**src/rtl/z80_block_xfer_seq_if.sv**
```systemverilog
// Memory bus between the block-transfer sequencer and the memory system.
// The sequencer is master; one read and one write channel, each ack-based.
interface z80_block_xfer_seq_if;
    logic        mem_rd;
    logic [15:0] mem_raddr;
    logic        mem_rack;
    logic [7:0]  mem_rdata;
    logic        mem_wr;
    logic [15:0] mem_waddr;
    logic [7:0]  mem_wdata;
    logic        mem_wack;

    modport master (
        output mem_rd,
        output mem_raddr,
        input  mem_rack,
        input  mem_rdata,
        output mem_wr,
        output mem_waddr,
        output mem_wdata,
        input  mem_wack
    );

    modport slave (
        input  mem_rd,
        input  mem_raddr,
        output mem_rack,
        output mem_rdata,
        input  mem_wr,
        input  mem_waddr,
        input  mem_wdata,
        output mem_wack
    );
endinterface

```
**src/rtl/z80_block_xfer_seq.sv**
```systemverilog
// Z80 LDI/LDD/LDIR/LDDR sequencer: one read at HL, one write at DE, reg update.
// Optional macro Z80_BLOCKXFER_UNDOC_FLAGS_EN derives F5/F3 from (byte + A).
module z80_block_xfer_seq #(
    parameter int RPT_EXTRA_CYCLES = 5
) (
    input  logic                        clk,
    input  logic                        reset_n,
    input  logic                        start,
    input  logic [1:0]                  opcode,
    input  logic [15:0]                 reg_bc_in,
    input  logic [15:0]                 reg_de_in,
    input  logic [15:0]                 reg_hl_in,
    input  logic [15:0]                 reg_ip_in,
    input  logic [7:0]                  reg_a_in,
    input  logic [7:0]                  reg_f_in,
    z80_block_xfer_seq_if.master        mem,
    output logic                        busy,
    output logic                        done,
    output logic [15:0]                 reg_bc_out,
    output logic [15:0]                 reg_de_out,
    output logic [15:0]                 reg_hl_out,
    output logic [15:0]                 reg_ip_out,
    output logic [7:0]                  reg_f_out
);

    localparam logic [2:0] S_IDLE = 3'd0;
    localparam logic [2:0] S_RD   = 3'd1;
    localparam logic [2:0] S_WR   = 3'd2;
    localparam logic [2:0] S_UPD  = 3'd3;
    localparam logic [2:0] S_RPT  = 3'd4;
    localparam logic [2:0] S_DONE = 3'd5;

    localparam bit RPT_EN = (RPT_EXTRA_CYCLES > 0);
    localparam logic [15:0] CNT_INIT =
        RPT_EN ? 16'(RPT_EXTRA_CYCLES - 1) : 16'd0;

    logic [2:0]  state;
    logic [2:0]  state_nxt;
    logic [1:0]  op_q;
    logic [15:0] bc_q;
    logic [15:0] de_q;
    logic [15:0] hl_q;
    logic [15:0] ip_q;
    logic [7:0]  a_q;
    logic [7:0]  f_q;
    logic [7:0]  data_q;
    logic [15:0] cnt;

    logic [15:0] bc_dec;
    logic [15:0] de_nxt;
    logic [15:0] hl_nxt;
    logic [15:0] ip_nxt;
    logic [7:0]  f_nxt;
    logic [7:0]  n;
    logic        f5;
    logic        f3;
    logic        bc_nz;
    logic        again;
    logic        unused_bits;

    assign busy          = (state != S_IDLE);
    assign done          = (state == S_DONE);
    assign mem.mem_rd    = (state == S_RD);
    assign mem.mem_wr    = (state == S_WR);
    assign mem.mem_raddr = hl_q;
    assign mem.mem_waddr = de_q;
    assign mem.mem_wdata = data_q;

    // Result datapath: counter decrement, pointer step, flags and IP.
    always_comb begin
        bc_dec = bc_q - 16'd1;
        bc_nz  = (bc_dec != 16'd0);
        again  = op_q[1] && bc_nz;
        de_nxt = op_q[0] ? (de_q - 16'd1) : (de_q + 16'd1);
        hl_nxt = op_q[0] ? (hl_q - 16'd1) : (hl_q + 16'd1);
        ip_nxt = again ? ip_q : (ip_q + 16'd2);
        n      = data_q + a_q;
`ifdef Z80_BLOCKXFER_UNDOC_FLAGS_EN
        f5     = n[1];
        f3     = n[3];
`else
        f5     = f_q[5];
        f3     = f_q[3];
`endif
        f_nxt  = {f_q[7], f_q[6], f5, 1'b0, f3, bc_nz, 1'b0, f_q[0]};
    end

    assign unused_bits = ^{n, f_q[5:1]};

    // Next-state decode for the transfer sequence.
    always_comb begin
        state_nxt = state;
        case (state)
            S_IDLE: if (start) state_nxt = S_RD;
            S_RD:   if (mem.mem_rack) state_nxt = S_WR;
            S_WR:   if (mem.mem_wack) state_nxt = S_UPD;
            S_UPD:  state_nxt = (again && RPT_EN) ? S_RPT : S_DONE;
            S_RPT:  if (cnt == 16'd0) state_nxt = S_DONE;
            S_DONE: state_nxt = S_IDLE;
            default: state_nxt = S_IDLE;
        endcase
    end

    // State register.
    always_ff @(posedge clk or negedge reset_n) begin
        if (!reset_n) begin
            state <= S_IDLE;
        end else begin
            state <= state_nxt;
        end
    end

    // Operand latch on start and read-data capture on the read ack.
    always_ff @(posedge clk or negedge reset_n) begin
        if (!reset_n) begin
            op_q   <= 2'd0;
            bc_q   <= 16'd0;
            de_q   <= 16'd0;
            hl_q   <= 16'd0;
            ip_q   <= 16'd0;
            a_q    <= 8'd0;
            f_q    <= 8'd0;
            data_q <= 8'd0;
        end else begin
            if (state == S_IDLE && start) begin
                op_q <= opcode;
                bc_q <= reg_bc_in;
                de_q <= reg_de_in;
                hl_q <= reg_hl_in;
                ip_q <= reg_ip_in;
                a_q  <= reg_a_in;
                f_q  <= reg_f_in;
            end
            if (state == S_RD && mem.mem_rack) begin
                data_q <= mem.mem_rdata;
            end
        end
    end

    // Result registers; they hold until the next update.
    always_ff @(posedge clk or negedge reset_n) begin
        if (!reset_n) begin
            reg_bc_out <= 16'd0;
            reg_de_out <= 16'd0;
            reg_hl_out <= 16'd0;
            reg_ip_out <= 16'd0;
            reg_f_out  <= 8'd0;
        end else if (state == S_UPD) begin
            reg_bc_out <= bc_dec;
            reg_de_out <= de_nxt;
            reg_hl_out <= hl_nxt;
            reg_ip_out <= ip_nxt;
            reg_f_out  <= f_nxt;
        end
    end

    // Extra idle cycles after a repeating iteration.
    always_ff @(posedge clk or negedge reset_n) begin
        if (!reset_n) begin
            cnt <= 16'd0;
        end else if (state == S_UPD) begin
            cnt <= CNT_INIT;
        end else if (state == S_RPT && cnt != 16'd0) begin
            cnt <= cnt - 16'd1;
        end
    end

endmodule

```
**src/flat_wrapper.sv**
```systemverilog
// flat-port wrapper written by rule: the top's interface ports become plain ports
module z80_block_xfer_seq_flat 
#(
    parameter int RPT_EXTRA_CYCLES = 5
)
  (clk, reset_n, start, opcode, reg_bc_in, reg_de_in, reg_hl_in, reg_ip_in, reg_a_in, reg_f_in, busy, done, reg_bc_out, reg_de_out, reg_hl_out, reg_ip_out, reg_f_out, mem_mem_rd, mem_mem_raddr, mem_mem_rack, mem_mem_rdata, mem_mem_wr, mem_mem_waddr, mem_mem_wdata, mem_mem_wack);
  z80_block_xfer_seq_if mem_i ();
  input  logic clk;
  input  logic reset_n;
  input  logic start;
  input  logic [1:0] opcode;
  input  logic [15:0] reg_bc_in;
  input  logic [15:0] reg_de_in;
  input  logic [15:0] reg_hl_in;
  input  logic [15:0] reg_ip_in;
  input  logic [7:0] reg_a_in;
  input  logic [7:0] reg_f_in;
  output logic busy;
  output logic done;
  output logic [15:0] reg_bc_out;
  output logic [15:0] reg_de_out;
  output logic [15:0] reg_hl_out;
  output logic [15:0] reg_ip_out;
  output logic [7:0] reg_f_out;
  output wire logic [$bits(mem_i.mem_rd)-1:0] mem_mem_rd;
  output wire logic [$bits(mem_i.mem_raddr)-1:0] mem_mem_raddr;
  input wire logic [$bits(mem_i.mem_rack)-1:0] mem_mem_rack;
  input wire logic [$bits(mem_i.mem_rdata)-1:0] mem_mem_rdata;
  output wire logic [$bits(mem_i.mem_wr)-1:0] mem_mem_wr;
  output wire logic [$bits(mem_i.mem_waddr)-1:0] mem_mem_waddr;
  output wire logic [$bits(mem_i.mem_wdata)-1:0] mem_mem_wdata;
  input wire logic [$bits(mem_i.mem_wack)-1:0] mem_mem_wack;
  assign mem_mem_rd = mem_i.mem_rd;
  assign mem_mem_raddr = mem_i.mem_raddr;
  assign mem_i.mem_rack = mem_mem_rack;
  assign mem_i.mem_rdata = mem_mem_rdata;
  assign mem_mem_wr = mem_i.mem_wr;
  assign mem_mem_waddr = mem_i.mem_waddr;
  assign mem_mem_wdata = mem_i.mem_wdata;
  assign mem_i.mem_wack = mem_mem_wack;
  z80_block_xfer_seq #(.RPT_EXTRA_CYCLES(RPT_EXTRA_CYCLES)) u_core (.clk(clk), .reset_n(reset_n), .start(start), .opcode(opcode), .reg_bc_in(reg_bc_in), .reg_de_in(reg_de_in), .reg_hl_in(reg_hl_in), .reg_ip_in(reg_ip_in), .reg_a_in(reg_a_in), .reg_f_in(reg_f_in), .mem(mem_i), .busy(busy), .done(done), .reg_bc_out(reg_bc_out), .reg_de_out(reg_de_out), .reg_hl_out(reg_hl_out), .reg_ip_out(reg_ip_out), .reg_f_out(reg_f_out));
endmodule
```
**config.mk**
```make
export PLATFORM = ihp-sg13g2
export DESIGN_NAME = z80_block_xfer_seq_flat
export DESIGN_NICKNAME = d
export VERILOG_FILES = /design/src/rtl/z80_block_xfer_seq_if.sv /design/src/rtl/z80_block_xfer_seq.sv /design/src/flat_wrapper.sv
export SDC_FILE = /design/constraint.sdc
export NUM_CORES = 1
export LEC_CHECK = 0
export BUFFER_PORTS_ARGS = -buffer_cell sg13g2_buf_2
export CAP_MARGIN = 20
export CORE_MARGIN = 30
export CORE_UTILIZATION = 50
export CTS_BUF_LIST = sg13g2_buf_4 sg13g2_buf_8
export CTS_CLUSTER_DIAMETER = 120
export DETAILED_ROUTE_END_ITERATION = 16
export PLACE_DENSITY = 0.85
export SYNTH_ARGS = -nofsm -noshare
export SYNTH_HDL_FRONTEND = slang
export SYNTH_SLANG_ARGS = --single-unit
```
**constraint.sdc**
```tcl
create_clock -name clk -period 1.3 [get_ports clk]
set_clock_uncertainty 0.2 [all_clocks]
set_input_delay 0.13 -clock clk [delete_from_list [all_inputs] [get_ports clk]]
set_output_delay 0.13 -clock clk [all_outputs]
set_load 0.005 [all_outputs]
```
==> results.md, run 1 <==
* Worst Min Path Start: u_core.reg_hl_out[3]
* Die height at 235 µm
* Yosys warns at 1
* # port buffers at 197
* Max Freq at 0.689 GHz
* WS Path Type: reg2reg
* Unrepaired setup endpoints after global routing: yes
* Clock Path Buffers at 3
* Final Setup Violations at 54
* I/O pin count at 211
* N_diodes at 0
* Tapcells inserted at 0
* Via count at 8362
* Worst setup path startpoint: u_core.bc_q[2]
* Initial DRT Pass Iterations at 7
* Period minus WS final at 1450 ps
* Starting Density at 50.6%
* Die X at 235 µm
* Actual slew at the worst max-slew pin at 240 ps
* Clock transition at the registers of the reported paths at about 30 ps
* Worst setup margin at -152 ps
* CTS tree: built
* Final setup TNS at -3520 ps
* Final hold vios at 0
* Final nets at around 1400
* Worst skew pair latency at 310 ps
* Final Non-Filler Cells at about 1400
* Area grow syn2layout at 42.8%
* Mapped Area at 15400 µm²
* Failing checks: fanout limit, setup timing
* Critical Path Sink Type: flip-flop
* Hold Slack at 85.4 ps
* Grt ovf at 0
* Proportion of layout cells with a drive suffix above 1 at 30.6%
* Worst EP required at 1280 ps
* Status: finished, violations left
* Global-route wire length before repair at 61200 µm
* Slew Limit Fails at 0
* Max-cap violation count at 0
* Mux cell area share after synthesis at 11.0%
* Via/cell ratio at 6.15
* Gr usage total at 9.69%
* Post-synth top flop: dfrbpq_1
* Final WL at 42700 µm
* Worst R2R Start: u_core.bc_q[2]
* H-tree Lvls at 5
* Initial antenna violation count at 0
* Synthesized instance count at 811
* FF+latch count, synth at 168
* Gpl congestion at 0.554
* Commonest cells after routing, fill and taps aside: buf_2 (245), buf_1 (191), dfrbpq_1 (140)
* Critical path data arrival time at 1430 ps
* Pin count of the biggest net entering global routing at 17
* Most common cell after layout, fill and taps aside: buf_2
* Total clock sinks at 168
* Num CTS Buffers at between 40 and 50
* Lkg Pwr at 749 nW
* Type of the most critical hold path: reg2reg
* Drt wl/cell at 31.4 µm
* Hpwl dp at ~29000 µm
* Max-fanout violation count at 1
* XOR/XNOR share of the synthesized area at roughly 3.7%
* Vias in the first global route at 8133
* Sequential area share after synthesis at 53.5%
* CP Max Fanout at 4
* DR DRC count at 0
* Die ar. at 55400 µm²
* Number of routed nets with antenna violations at 0
* Worst vdd ir at 11.2 mV
* FILL cells at 1183
* Syn Area/Cell at 19.0 µm²
* Core Region at 30400 µm²
* Power Dens Cells at 1150 nW/µm²
* Fraction of the mapped netlist area in compound gates at roughly 6.5%
* DR iter-0 viols at ~570
* Setup crit start kind: flip-flop
* Rel. slew slack at 90.4%
* Synth unique cells at 35
* Post-Place Setup Slack at -111 ps
* Cell Rows at 46
* Placed Cells at 1158
* Simple-Gate Fraction of Synth Area at 20.1%
* Root Buffer: buf_8
* Final worst path period share at 112%
* Largest family of logic cells by synthesized area: simple AND/OR/NAND/NOR gates
## state kept, by name, summed over array words and instances, names as in the netlist
register              flops
u_core.bc_q              16
u_core.cnt               16
u_core.f_q                5
u_core.ip_q              16
u_core.mem.mem_raddr     16
u_core.mem.mem_waddr     16
u_core.mem.mem_wdata      8
u_core.op_q               2
u_core.reg_bc_out        16
u_core.reg_de_out        16
u_core.reg_f_out          6
u_core.reg_hl_out        16
u_core.reg_ip_out        16
u_core.state              3
## Yosys cell counts, drive strengths merged (14+ instances only)
library cell / instances / area share, %
a21oi: 19 / 1.1
and2: 27 / 1.6
buf: 69 / 4.5
dfrbpq: 168 / 54
inv: 18 / 0.66
mux2: 93 / 11
nand2: 82 / 3.9
nand3: 43 / 2.5
nand4: 23 / 1.6
nor2: 38 / 1.8
nor3: 21 / 1.5
o21ai: 72 / 4.2
or4: 19 / 1.8
xnor2: 25 / 2.4
xor2: 14 / 1.3
## metrics by stage
step           total power (W)  area, µm²  util, %
2_1_floorplan           0.0159      15500        -
3_3_place_gp            0.0192      18600     61.1
3_5_place_dp            0.0196      18600     61.1
4_1_cts                 0.0245      21500     70.7
5_1_grt                 0.0265      22000     72.3
6_report                0.0252      22000     72.3
## metal layers
metal | vias to the layer above | global-route usage (%) | routed length (µm)
Metal5 | - | 0 | 0
Metal4 | 0 | 0.695 | 2990
Metal3 | 399 | 13.5 | 16300
Metal2 | 3885 | 26.0 | 23400
Metal1 | 4078 | - | -
## power breakdown
| part | internal, W | switching [W] | total (W) |
|---|---|---|---|
| Clock | 0.00278 | 0.00166 | 0.00445 |
| Combinational | 0.00475 | 0.00440 | 0.00915 |
| Sequential | 0.0105 | 0.00116 | 0.0116 |
| Total | 0.0180 | 0.00723 | 0.0252 |
## worst max-delay path, cell delays in order (launching register included)
cell,delay [ps]
dfrbpq_2,200
buf_1,90
nor4_2,200
nand4_1,160
buf_2,130
o21ai_1,130
nor2b_2,150
o21ai_1,70
## layout make-up
type                    count  area (µm²)  share of cell area [%]
flip-flops and latches    168        8280                    37.7
tie cells                   2        14.5                  0.0661
clock inverters            10        54.4                   0.248
repair buffers            558        5820                    26.5
clock buffers              49        1160                    5.26
multi-input cells         555        6530                    29.7
inverters                  18         103                   0.471
## logic make-up after synthesis
| group | count (synthesis) |
|---|---|
| other cells | 1 |
| mux | 93 |
| flops | 168 |
| buf+inv | 87 |
| compound gates | 106 |
| simple gates | 317 |
| xor+xnor | 39 |
## final timing paths
kind,end,slack [ps],depth (start not counted)
max in group asynchronous,u_core.reg_hl_out[0],200,5
worst min-delay path,u_core.reg_hl_out[3],90,2
worst min register to register,u_core.reg_hl_out[3],90,2
worst max register to register,u_core.reg_bc_out[10],-150,7
min in group asynchronous,u_core.bc_q[13],260,3
worst max-delay path,u_core.reg_bc_out[10],-150,7
## timing repair
| item | CTS | global route |
|---|---|---|
| hold endpoints to repair | 83 | 0 |
| hold buffers | 83 | 0 |
| cloned | 0 | 0 |
| pin swaps | 60 | 73 |
| setup buffers | 27 | 43 |
| endpoints found under the setup margin | 58 | 90 |
| gates resized for setup | 35 | 63 |
No activity file was read; power rests on OpenSTA's default activity.
==> inputs of run 2 (changes only) <==
REMOVE_ABC_BUFFERS = 1   (was unset)
==> results.md, run 2 (synthesis results as in run 1) <==
* Status: finished, violations left
* Failing checks: fanout limit, setup timing
* Metal3 Resource Use GR at 13.9%
* Placed Cells at 1160
* Via count at between 8000 and 9000
* Initial antenna violation count at 0
* Gpl congestion at 0.576
* Num CTS Buffers at 49
* Total power at ~0.025 W
* Max Freq at 0.648 GHz
* Root Buffer: buf_8
* Worst skew pair latency at around 310 ps
* Critical path data arrival time at 1510 ps
* Drt wl/cell at 31.5 µm
* RR Endpoint: u_core.cnt[6]
* Clock transition at the registers of the reported paths at 30 ps
* Slew Limit Fails at 0
* H-tree Lvls at 5
* Cell Rows at 46
* Hpwl dp at 28400 µm
* Final hold vios at 0
* Die X at between 200 and 250 µm
* Actual slew at the worst max-slew pin at 222 ps
* Final WL at 42100 µm
* Die height at roughly 240 µm
* Final Non-Filler Cells at 1337
* CTS tree: built
* Tapcells inserted at 0
* Via/cell ratio at 6.11
* Lkg Pwr at 745 nW
* DR DRC count at 0
* Unrepaired setup endpoints after global routing: yes
* Core Region at 30400 µm²
* Final setup TNS at -3330 ps
* DR iter-0 viols at 503
* Proportion of layout cells with a drive suffix above 1 at 32.1%
* Final Setup Violations at 42
* Final worst path period share at 119%
* I/O pin count at 211
* Gr usage total at 9.57%
* Area grow syn2layout at 44.0%
* Starting Density at 50.6%
* Critical Path Slowest Stage Cell: o21ai_1
* Total clock sinks at approximately 170
* CP Cell Sequence: nor3_2 > nand4_1 > o21ai_1 > buf_4 > o21ai_1 > a21oi_1
* Clock Path Buffers at 3
* Setup crit start kind: flip-flop
* Worst R2R Start: u_core.cnt[2]
* # port buffers at 197
* Final nets at 1426
* Grt ovf at 0
* Most common cell after layout, fill and taps aside: buf_2
* Metal4 wire len at 1820 µm
* Global-route wire length before repair at about 60000 µm
* R2R depth at 6
* Worst EP required at roughly 1300 ps
* Rel. slew slack at between 90% and 100%
* Power Dens Cells at 1140 nW/µm²
* Routed Metal2 length at ~23000 µm
* WS Path Type: reg2reg
* Commonest cells after routing, fill and taps aside: buf_2 (240), buf_1 (156), dfrbpq_1 (145)
* Type of the most critical hold path: reg2reg
* Max stage delay on crit path at 250 ps
* Vias in the first global route at 7960
* GRT busiest layer: Metal2
* N_diodes at 0
* CP most frequent cell: o21ai_1
* Number of routed nets with antenna violations at 0
* Max-fanout violation count at 1
* Critical Path Sink Type: flip-flop
* Post-Place Setup Slack at -114 ps
* Die ar. at 55400 µm²
* Worst setup path startpoint: u_core.cnt[2]
* Worst vdd ir at 11.2 mV
* WL Metal3 at 16900 µm
* Grt Metal4 use at 0.229%
* Period minus WS final at 1540 ps
* CP Max Fanout at 8
* Initial DRT Pass Iterations at 5
* Worst setup margin at -243 ps
* Worst setup path endpoint: u_core.cnt[6]
* Pin count of the biggest net entering global routing at 17
* Max-cap violation count at 0
* Routing usage on Metal2 at 25.5%
* FF-to-FF setup slack at -240 ps
[run 2: changes by cell type in the layout (fill, tap and decap cells not counted), sizes merged]
cell,change
buf,-21
inv,-2
[run 2: per-layer routing]
metal	share of wire (%)	vias up
Metal4	4.3	0
Metal3	40	302
Metal2	56	3846
Metal5	0	-
Metal1	-	4024
[run 2: worst max-delay path: cells and delay by family (launching register included)]
family                 cells  cell delay, ps
AOI/OAI and AO/OA          3             410
buffers and inverters      1             180
DFF                        1             190
and+or+nand+nor            2             430
[run 2: area by class of cell]
class | instances | area, µm²
timing repair buffer | 537 | 6010
inverter | 18 | 107
clock inverter | 8 | 43.5
sequential | 168 | 8270
fill | 1164 | 8240
tie | 2 | 14.5
multi-input combinational | 555 | 6540
clock buffer | 49 | 1160
[run 2: worst min path at each step]
stage | start | end | slack (ps) | cells past startpoint
after CTS | u_core.reg_hl_out[4] | u_core.reg_hl_out[4] | 80 | 2
after floorplan | reset_n | u_core.bc_q[0] | 30 | 0
after global routing | u_core.reg_de_out[11] | u_core.reg_de_out[11] | 100 | 2
after detailed placement | u_core.reg_hl_out[4] | u_core.reg_hl_out[4] | 70 | 2
after global placement | u_core.reg_bc_out[6] | u_core.reg_bc_out[6] | 70 | 2
final | u_core.reg_hl_out[4] | u_core.reg_hl_out[4] | 80 | 2
[run 2: timing repair]
item | CTS | global route
pin swaps | 40 | 85
resized for setup | 40 | 106
endpoints found under the setup margin | 128 | 144
endpoints found under the hold margin | 83 | 0
hold buffers | 83 | 0
setup buffers | 14 | 29
[run 2: where the power goes]
part           switching [W]  internal [W]
registers            0.00116        0.0105
logic                0.00442       0.00493
clock network        0.00158       0.00278
total                0.00716        0.0182
[run 2: through the flow]
| step | hold slack, ps | utilization [%] | instance area [µm²] |
|---|---|---|---|
| global route | 95.9 | 72.9 | 22100 |
| detailed placement | 75.0 | 60.9 | 18500 |
| global placement | 71.0 | 60.9 | 18500 |
| CTS | 82.7 | 70.1 | 21300 |
| finish | 79.5 | 72.9 | 22100 |
| floorplan | 27.0 | - | 14700 |
==> inputs of run 3 (changes only) <==
ABC_AREA = 1   (was unset)
PLACE_DENSITY = 0.86   (was 0.85)
RECOVER_POWER = 25   (was unset)
==> results.md, run 3 <==
* Gr usage total at 10.8%
* Comb power frac at 41.9%
* Core Region at 28200 µm²
* Lkg Pwr at 621 nW
* Area grow syn2layout at 52.5%
* Final Non-Filler Cells at between 1000 and 1500
* DR iter-0 viols at 628
* Synthesized instance count at 820
* Critical Path Sink Type: flip-flop
* Die X at about 230 µm
* Die ar. at 52800 µm²
* Mapped Area at 14400 µm²
* Via count at 8694
* CTS tree: built
* Clock transition at the registers of the reported paths at ~30 ps
* Yosys warns at 1
* CP bufs+invs at 3
* Via/cell ratio at 6.00
* Num CTS Buffers at around 50
* Post-synth top area cell: dfrbpq_1
* CP Cell Sequence: nor2_2 > nand4_1 > buf_1 > nor2_2 > nand3_1 > nand2_1 > nand2_2 > nor2_2 > nor2b_2 > nand3_1 > nand2_2 > nand4_1 > buf_2 > nor3_2 > nand3_1 > nor3_2 > nand3_1 > nor3_2 > buf_1 > nand2b_1 > a21oi_1
* Clock Path Buffers at 3
* Top-area cell type share of the netlist area at 57.0%
* Tapcells inserted at 0
* Die height at 230 µm
* Grt ovf at 0
* Net Sw Frac at ~31%
* Max stage delay on crit path at approximately 210 ps
* Max-cap violation count at 0
* Total clock sinks at about 170
* Multi-input gate area at 5850 µm²
* Max Freq at 0.347 GHz
* Post-Place Setup Slack at -1280 ps
* Final worst path period share at 222%
* Worst skew pair latency at 310 ps
* Top-count cell post-synth: dfrbpq_1
* Slew Limit Fails at 0
* FF+latch count, synth at 168
* Post-synth top flop: dfrbpq_1
* Critical Path Slowest Stage Cell: nand4_1
* Gpl congestion at 0.576
* N_diodes at 0
* Sequential area share after synthesis at between 50% and 60%
* Final hold vios at 0
* Number of routed nets with antenna violations at 0
* WS Path Type: reg2reg
* Hpwl dp at 27900 µm
* H-tree Lvls at 5
* Commonest cells after routing, fill and taps aside: buf_1 (283), buf_2 (189), dfrbpq_1 (163)
* I/O pin count at between 200 and 250
* Worst vdd ir at 21.1 mV
* Pin count of the biggest net entering global routing at 17
* Actual slew at the worst max-slew pin at approximately 250 ps
* Failing checks: fanout limit, setup timing
* Drt wl/cell at 31.4 µm
* FF+latch area at ~8200 µm²
* Top delay family on crit path: simple AND/OR/NAND/NOR gates
* Critical path data arrival time at approximately 2900 ps
* FILL cells at slightly below 1000
* Rel. slew slack at between 80 and 90%
* Sw power at 0.00837 W
* Int Pwr at between 0.015 and 0.02 W
* Initial DRT Pass Iterations at 4
* Final Setup Violations at 127
* Max-fanout violation count at 1
* Hold Slack at about 87 ps
* DR DRC count at 0
* Unrepaired setup endpoints after global routing: yes
* Root Buffer: buf_8
* Final WL at 45400 µm
* Worst EP required at 1290 ps
* Synth unique cells at 30
* Vias in the first global route at 8380
* Cell Rows at 44
* CP Max Fanout at 4
* Clk pwr share at 16.4%
* Worst setup margin at -1580 ps
* Placed Cells at approximately 1300
* Proportion of layout cells with a drive suffix above 1 at 26.7%
* # port buffers at 197
* Sequential cell fraction of total power at 41.7%
* Power Dens Cells at 1230 nW/µm²
* Post-synth top cells: dfrbpq_1 (168), nor2_1 (114), a21oi_1 (101), nand2_1 (77), inv_1 (61)
* Most common cell after layout, fill and taps aside: buf_1
* Type of the most critical hold path: reg2reg
* Largest cells by area after synthesis: dfrbpq_1 (57%), a21oi_1 (6.3%), mux2_1 (5.9%)
* Period minus WS final at 2880 ps
* Setup crit start kind: flip-flop
* Final nets at about 1500
* Status: finished, violations left
* Syn Area/Cell at between 15 and 20 µm²
* Initial antenna violation count at 0
* Global-route wire length before repair at about 64000 µm
* Starting Density at 51.2%
* CP most frequent cell: nand3_1
[run 3: worst min-delay path: stages (launching register included)]
cell	delay, ps
dfrbpq_1	170
nand2_1	40
o21ai_1	40
[run 3: final timing paths]
path / depth (start not counted) / to / start / slack [ps]
setup / recovery: 21 / u_core.reg_ip_out[13] / u_core.bc_q[0] / -1580
hold / removal: 2 / u_core.reg_f_out[0] / u_core.reg_f_out[0] / 90
setup reg to reg: 21 / u_core.reg_ip_out[13] / u_core.bc_q[0] / -1580
hold reg to reg: 2 / u_core.reg_f_out[0] / u_core.reg_f_out[0] / 90
max in group asynchronous: 5 / u_core.mem.mem_wdata[4] / reset_n / -110
min in group asynchronous: 2 / u_core.mem.mem_waddr[13] / reset_n / 330
[run 3: cell type report]
cell class	count	share of cell area [%]
sequential	168	37.4
timing repair buffer	610	28.7
inverter	63	1.71
tie	2	0.0660
clock buffer	49	5.25
clock inverter	8	0.198
multi-input combinational	549	26.6
[run 3: power by group through the flow]
stage          logic [W]  registers (W)  clock network, W
5_1_grt           0.0124         0.0114           0.00464
2_1_floorplan    0.00465         0.0113                 0
3_3_place_gp     0.00904         0.0111                 0
6_report          0.0113         0.0113           0.00442
3_5_place_dp     0.00940         0.0112                 0
4_1_cts           0.0104         0.0112           0.00435
[run 3: per-stage QoR]
step	setup TNS, ps	cell area (µm²)	power, W	utilization, %
2_1_floorplan	-221210	14100	0.0159	-
3_3_place_gp	-31800	18500	0.0201	65.7
3_5_place_dp	-39400	18500	0.0206	65.7
4_1_cts	-38860	21800	0.0260	77.4
5_1_grt	-64530	22000	0.0284	78.1
6_report	-50780	22000	0.0270	78.1
[run 3: logic make-up (layout without fill, tap and decap cells)]
logic type,Yosys count,count (layout),synth area share (%)
compound gates,144,144,9.29
xor+xnor,69,69,6.94
buf+inv,102,730,4.49
flops,168,168,57.0
mux,48,48,6.05
other cells,1,2,0.0503
simple gates,288,288,16.1
[run 3: what timing repair did]
action	4_1_cts	5_1_grt
hold endpoints to repair	89	0
pin swaps	24	63
gates resized for setup	58	109
hold buffers	83	0
setup buffers	123	64
setup endpoints to repair	74	157
[run 3: per-layer routing]
| metal | routed length [µm] | share of wire (%) | global-route usage (%) |
|---|---|---|---|
| Metal5 | 0 | 0 | 0 |
| Metal3 | 16600 | 37 | 14.3 |
| Metal4 | 3910 | 8.6 | 1.50 |
| Metal2 | 24900 | 55 | 29.4 |
